### config.mk
export PLATFORM = ihp-sg13g2
export DESIGN_NAME = counter_sched
export DESIGN_NICKNAME = d
export VERILOG_FILES = /design/src/rtl/counter_sched.sv
export SDC_FILE = /design/constraint.sdc
export NUM_CORES = 1
export LEC_CHECK = 0
export ABC_AREA = 1
export BUFFER_PORTS_ARGS = -buffer_cell sg13g2_buf_2
export CORE_MARGIN = 20
export CORE_UTILIZATION = 47
export CTS_CLUSTER_DIAMETER = 30
export DETAILED_ROUTE_END_ITERATION = 10
export PLACE_DENSITY_LB_ADDON = 0.15
export RECOVER_POWER = 25
export SYNTH_ARGS = -nofsm -noshare
export SYNTH_HDL_FRONTEND = slang
export SYNTH_SLANG_ARGS = --single-unit
### constraint.sdc
create_clock -name clk -period 1.5 [get_ports clk]
set_clock_uncertainty 0.1 [all_clocks]
set_input_delay 0.225 -clock clk [delete_from_list [all_inputs] [get_ports clk]]
set_output_delay 0.225 -clock clk [all_outputs]
set_load 0.01 [all_outputs]
### src/rtl/counter_sched.sv
// Round-robin scheduler sharing one up-counter among NUM_REQ requesters.
// Optional `COUNTER_SCHED_CANCEL_EN: owner dropping its request during RUN abandons the interval.
module counter_sched #(
    parameter int NUM_REQ     = 4,
    parameter int COUNT_WIDTH = 32
) (
    input  logic                             clk,
    input  logic                             i_reset,
    input  logic [NUM_REQ-1:0]               i_req,
    input  logic [NUM_REQ*COUNT_WIDTH-1:0]   i_duration,
    output logic [NUM_REQ-1:0]               o_grant,
    output logic [NUM_REQ-1:0]               o_done,
    output logic                             o_busy,
    output logic [COUNT_WIDTH-1:0]           o_count
);

    localparam int IDX_W = $clog2(NUM_REQ);

    typedef enum logic [1:0] {
        S_IDLE,
        S_RUN,
        S_DONE
    } state_t;

    state_t                 r_state;
    logic [NUM_REQ-1:0]     r_grant;
    logic [NUM_REQ-1:0]     r_done;
    logic                   r_busy;
    logic [COUNT_WIDTH-1:0] r_count;
    logic [COUNT_WIDTH-1:0] r_dur;
    logic [IDX_W-1:0]       r_last_grant;

    logic [COUNT_WIDTH-1:0] w_dur  [NUM_REQ];
    logic [IDX_W-1:0]       w_cand [NUM_REQ];
    logic [IDX_W-1:0]       w_win_idx;
    logic                   w_cancel;

    // w_cand[gi] is the requester at round-robin distance gi+1 from the last owner.
    generate
        for (genvar gi = 0; gi < NUM_REQ; gi++) begin : g_rr
            logic [IDX_W:0] w_sum;
            assign w_dur[gi]  = i_duration[gi*COUNT_WIDTH +: COUNT_WIDTH];
            assign w_sum      = {1'b0, r_last_grant} + (IDX_W+1)'(gi + 1);
            assign w_cand[gi] = (w_sum >= (IDX_W+1)'(NUM_REQ)) ?
                                IDX_W'(w_sum - (IDX_W+1)'(NUM_REQ)) : IDX_W'(w_sum);
        end
    endgenerate

    // Scan farthest to nearest so the nearest pending requester wins.
    always_comb begin
        w_win_idx = '0;
        for (int k = NUM_REQ - 1; k >= 0; k--) begin
            if (i_req[w_cand[k]]) begin
                w_win_idx = w_cand[k];
            end
        end
    end

`ifdef COUNTER_SCHED_CANCEL_EN
    assign w_cancel = ~|(i_req & r_grant);
`else
    assign w_cancel = 1'b0;
`endif

    always_ff @(posedge clk) begin
        if (i_reset) begin
            r_state      <= S_IDLE;
            r_grant      <= '0;
            r_done       <= '0;
            r_busy       <= 1'b0;
            r_count      <= '0;
            r_dur        <= '0;
            r_last_grant <= IDX_W'(NUM_REQ - 1);
        end else begin
            r_done <= '0;
            case (r_state)
                S_IDLE: begin
                    if (|i_req) begin
                        r_state      <= S_RUN;
                        r_grant      <= NUM_REQ'(1) << w_win_idx;
                        r_busy       <= 1'b1;
                        r_count      <= '0;
                        r_dur        <= w_dur[w_win_idx];
                        r_last_grant <= w_win_idx;
                    end
                end
                S_RUN: begin
                    if (w_cancel) begin
                        r_state <= S_IDLE;
                        r_grant <= '0;
                        r_busy  <= 1'b0;
                        r_count <= '0;
                    end else if (r_count == r_dur) begin
                        // Count is held; comparing before incrementing means no wrap at max duration.
                        r_state <= S_DONE;
                        r_done  <= r_grant;
                    end else begin
                        r_count <= r_count + COUNT_WIDTH'(1);
                    end
                end
                S_DONE: begin
                    r_state <= S_IDLE;
                    r_grant <= '0;
                    r_busy  <= 1'b0;
                    r_count <= '0;
                end
                default: begin
                    r_state <= S_IDLE;
                    r_grant <= '0;
                    r_busy  <= 1'b0;
                    r_count <= '0;
                end
            endcase
        end
    end

    assign o_grant = r_grant;
    assign o_done  = r_done;
    assign o_busy  = r_busy;
    assign o_count = r_count;

endmodule
# Word-level counts from Yosys, hierarchy flattened
# Cells that the tools add are included.
totals:
  reg_bits: 77
  latchBits: 0
  ram_bits: 0
  rom_bits: 0
  in_bits: 134
  out_inout_bits: 41
  elab_cells: 70
  n_memories: 0
op_classes:
  n_addsub: 9
  mul: 0
  n_div: 0
  magnitude_cmp: 9
  n_eq_ne: 5
  shifts: 1
  muxes: 29
  n_bitwise: 3
  n_reduce_logical: 7
ops:
  columns: ["op", "n"]
  rows:
  - ["2-to-1 mux 32 bit", 4]
  - ["binary-select mux 32 bit (select 2 bit)", 1]
  - ["one-hot mux 32 bit (2 select lines)", 1]
  - ["adder 32 x 1 -> 32 bit, second input constant", 1]
  - ["== test 32 bit", 1]
  - ["2-to-1 mux 2 bit", 10]
  - [">= comparator 3 bit, second input constant", 5]
  - ["less-than comparator 2 x 3 -> 1 bit, second input constant", 4]
  - ["binary-select mux 1 bit (select 2 bit)", 4]
  - ["one-hot mux 4 bit (2 select lines)", 1]
  - ["AND reduction 2 bit", 4]
  - ["subtractor 2 x 1 -> 2 bit, second input constant", 4]
  - ["adder 2 x 2 -> 3 bit, second input constant", 2]
  - ["inequality test 2 bit, second input constant", 3]
  - ["2-to-1 mux 1 bit", 5]
  - ["2-to-1 mux 4 bit", 1]
  - ["one-hot mux 2 bit (2 select lines)", 1]
  - ["OR reduction 4 bit", 1]
  - ["left shift 1 x 2 -> 4 bit, first input constant", 1]
  - ["adder 2 x 1 -> 3 bit, second input constant", 1]
  - ["adder 2 x 3 -> 3 bit, second input constant", 1]
  - ["inverter 2 -> 3 bit", 1]
  - ["OR reduction 3 bit", 1]
  - ["== test 2 x 1 -> 1 bit, second input constant", 1]
  - ["other kinds (3)", 4]

# Depth between registers and ports, before layout
logic_depth:
  depth_word: 13
  ltp_mapped: 16
  ltp_nobuf: 14

# Least setup slack after synthesis
# No wires, ideal clock.
synth_path:
  path_type: "reg-to-reg"
  startpoint: "register r_count[0] (netlist: o_count[0])"
  endpoint: "register r_count[21] (netlist: o_count[21])"
  setup_ps: 118
  arrival_time_ps: 1413
  required_ps: 1282
  slack_ps: -131
  path_stages_with_launch: 13
  path_buffers: 0
  period_less_slack_ps: 1631
  cell_sequence: "dfrbpq_1 nand2_2 nor2_2 nand3_1 nor3_2 nand4_1 nor3_2 nand4_1 nor3_2 nand3_1 nand2_1 nand2_2 nor2b_2"
synth_via:
  elab_chain_cells: 3
  elab_cells_between_ends: 6
  cone_classes: "add/sub: 1; eq/ne: 2; mux: 2; reduce/logical: 1"
synth_lines:
  columns: ["element", "line_no", "source"]
  rows:
  - ["from (decl)", "29", "logic [COUNT_WIDTH-1:0] r_count;"]
  - ["from (signal assigned)", "98", "r_count <= r_count + COUNT_WIDTH'(1);"]
  - ["adder 32 x 1 -> 32 bit / == test 32 bit (equally long branches)", "98, 93", null]
  - ["2-to-1 mux 32 bit / inequality test 2 bit (equally long branches)", null, null]
  - ["one-hot mux 32 bit (2 select lines) / AND reduction 2 bit (equally long branches)", null, null]
# Parallel ways exist; a longest one is shown, timed or not. The select of a mux whose other input is x is not followed.
# A chain may end at the register's enable or synchronous reset.

# Final worst setup path
layout_path:
  startpoint: "register r_count[17] (netlist: o_count[17])"
  endpoint: "register r_count[30] (netlist: o_count[30])"
# Same word-level chain as after synthesis.

==> flow_summary.json <==
{
  "sw_frac_of_total": 0.295,
  "leakage_nw": 323,
  "crit_arrival_ns": 1.91,
  "grt_pass1_wl_um": 39700,
  "final-hold-violation-count": 0,
  "wl_metal3_um": 12200,
  "track_usage": 0.121,
  "period_needed_ns": 1.79,
  "seqPwrFrac": 0.380,
  "yosysWarningCount": 1,
  "fin_crit_sh": 1.19,
  "worst_slew_pin_slew_ns": 0.215,
  "r2r_cells": 13,
  "first_iter_violations": 483,
  "cap_violations": 0,
  "htree_levels": 4,
  "dp_hpwl_um": 20900,
  "grt_max_degree": 17,
  "p_int_mw": 6.17,
  "coreArea_um2": 17000,
  "antenna_found_initial": 0,
  "dieArea_um2": 29700,
  "die_w_um": 172,
  "p_switching_mw": 2.59,
  "cp-start-kind": "flop",
  "highest_layer": "Metal5",
  "initial_core_util": 0.486,
  "synth_seq_cells": 77,
  "dr_wl_metal4_um": 1800,
  "rows": 34,
  "mostFrequentLayoutCells": "buf_2 (190), buf_1 (179), tiehi (77)",
  "pwr-share-clk": 0.170,
  "clkTransAtPathRegs_ns": 0.03,
  "port_buffers": 174,
  "drtAntennaViolNets": 0,
  "final_common_cell": "buf_2",
  "violations": "max-fanout violations, negative setup slack",
  "r2r_setup_slack_ns": -0.29,
  "total_power_mw": 8.76,
  "routedLengthmetal2_um": 14000,
  "finalMaxSlewViolations": 0,
  "required_ns": 1.62,
  "drv_fanout": 1,
  "vias": 5923,
  "vdd_drop_max_mv": 10.0,
  "r2r-start": "o_count[17]$_SDFFE_PP0P_",
  "slowest_stage": "dfrbpq_2",
  "rsz0062_at_grt": "true",
  "powerDensity_nw_per_um2": 635,
  "grt_pass1_vias": 5687,
  "hold_slack_ns": 0.0157,
  "fmaxAchievable_mhz": 558,
  "wirelength_um": 28100,
  "synthesis.area_um2": 8250,
  "max_stage_delay_ns": 0.22,
  "n_antenna_cell": 0,
  "r2r-end": "o_count[30]$_SDFFE_PP0P_",
  "critical_path.startpoint": "o_count[17]$_SDFFE_PP0P_",
  "gr-total-overflow": 0,
  "fin_nets": 1161,
  "cp_max_fo": 4,
  "clock_path_buffers": 2,
  "gp_congestion": 0.655,
  "clock_latency_ns": 0.34,
  "crit_chain": "inv_1 > nor4_2 > nand2_2 > nor2_2 > nand2_2 > nor2_2 > nand2_2 > nor3_2 > nand4_1 > nor2_2 > buf_1 > a21o_1 > a21oi_1",
  "cts_inserted_buffers": 17,
  "drc_errors": 0,
  "clockRootBuffer": "buf_4",
  "io_pins": 175,
  "status": "finished with violations",
  "relSlewSlack": 0.914,
  "cts_sinks": 77,
  "crit_end": "o_count[30]$_SDFFE_PP0P_",
  "final_layout_size_suffix_gt1_frac": 0.400,
  "drt_first_pass_iters": 4,
  "ys_seq_area_frac": 0.457,
  "setup_violations": 70,
  "viasPerCell": 5.70,
  "crit_type": "reg -> reg",
  "areaGrowthSynthToFinish_pct": 67.2,
  "setup_ws_ns": -0.292,
  "combPwrFrac": 0.450,
  "cp-end-kind": "flop",
  "synth_cell_type_count": 29,
  "avgSynthCellArea_um2": 14.7,
  "hp-class": "in -> reg",
  "cts_tree": "done",
  "wl_per_cell_um": 27.0,
  "taps": 0,
  "synth-main-ff-cell": "dfrbpq_1",
  "die_h_um": 172,
  "synth_cells": 560
}
[power by group through the flow]
stage | Sequential, mW | Combinational [mW] | Clock [mW]
floorplan | 3.31 | 1.49 | 0
global placement | 3.34 | 2.64 | 0
detailed placement | 3.36 | 2.75 | 0
CTS | 3.33 | 3.44 | 1.50
global route | 3.35 | 4.19 | 1.58
finish | 3.33 | 3.94 | 1.49
[repair_timing]
item	in CTS	in global routing
endpoints found under the setup margin	71	74
resized for setup	123	78
setup buffers	30	34
gates cloned	0	0
hold buffers	1	0
hold endpoints to repair	1	0
pin swaps	68	69
[state kept, by name, indices dropped and copies added, names as in the netlist]
signal	count
o_busy	1
r_dur	32
r_state	2
o_done	4
o_grant	4
r_last_grant	2
o_count	32
[synthesized netlist by cell type (12+ instances only)]
cell / number / area share
a22oi_1: 34 / 0.045
and2_1: 22 / 0.024
xor2_1: 32 / 0.056
nor2_1: 29 / 0.026
a21oi_1: 56 / 0.062
nor2b_1: 15 / 0.017
inv_1: 46 / 0.030
nand2_1: 74 / 0.065
buf_1: 21 / 0.018
o21ai_1: 47 / 0.052
nor3_1: 12 / 0.013
a221oi_1: 25 / 0.044
dfrbpq_1: 77 / 0.46
[metal layers]
| layer | vias up | GRT usage |
|---|---|---|
| Metal5 | - | 0 |
| Metal4 | 7 | 0.00263 |
| Metal3 | 303 | 0.193 |
| Metal2 | 2722 | 0.301 |
| Metal1 | 2891 | - |
[cell type report]
| type | instances | area [um^2] |
|---|---|---|
| tie | 77 | 559 |
| clock inverter | 3 | 16.3 |
| timing repair buffer | 404 | 4150 |
| clock buffer | 29 | 479 |
| sequential | 77 | 3800 |
| fill | 660 | 3170 |
| multi-input combinational | 402 | 4470 |
| inverter | 48 | 312 |
[cells by family after synthesis]
| kind of cell | after synthesis | synth area share |
|---|---|---|
| simple gates | 204 | 0.214 |
| compound gates | 165 | 0.207 |
| buf+inv | 80 | 0.0634 |
| flops | 77 | 0.457 |
| xor+xnor | 33 | 0.0581 |
| other cells | 1 | 0.000880 |
[worst min path at each step]
| stage | startpoint | end | depth (start not counted) |
|---|---|---|---|
| floorplan | o_grant[2]$_SDFFE_PP0P_ | o_done[2]$_SDFF_PP0_ | 1 |
| global placement | o_grant[3]$_SDFFE_PP0P_ | o_done[3]$_SDFF_PP0_ | 1 |
| detailed placement | o_grant[0]$_SDFFE_PP0P_ | o_done[0]$_SDFF_PP0_ | 1 |
| CTS | i_duration[20] | r_dur[20]$_SDFFE_PP0P_ | 3 |
| global route | i_duration[2] | r_dur[2]$_SDFFE_PP0P_ | 3 |
| finish | i_duration[20] | r_dur[20]$_SDFFE_PP0P_ | 3 |
[critical path, delay by kind of cell (launching register included)]
kind                   cells  cell delay [ns]
buffers and inverters      2             0.16
flip-flops                 1             0.22
AO/OA/AOI/OAI              2             0.16
AND/OR/NAND/NOR            9             1.02
[per-stage QoR]
step / area, um^2 / util / std cells / TNS (ns) / setup WS [ns]
floorplan: 8900 / - / 636 / -0.401 / -0.121
global placement: 11800 / 0.696 / 960 / -6.17 / -0.155
detailed placement: 11800 / 0.696 / 960 / -13.25 / -0.293
CTS: 13200 / 0.781 / 1021 / -6.61 / -0.172
global route: 13800 / 0.813 / 1040 / -22.80 / -0.438
finish: 13800 / 0.813 / 1040 / -14.33 / -0.292
Note: power is estimated with default switching activity, not from simulation.
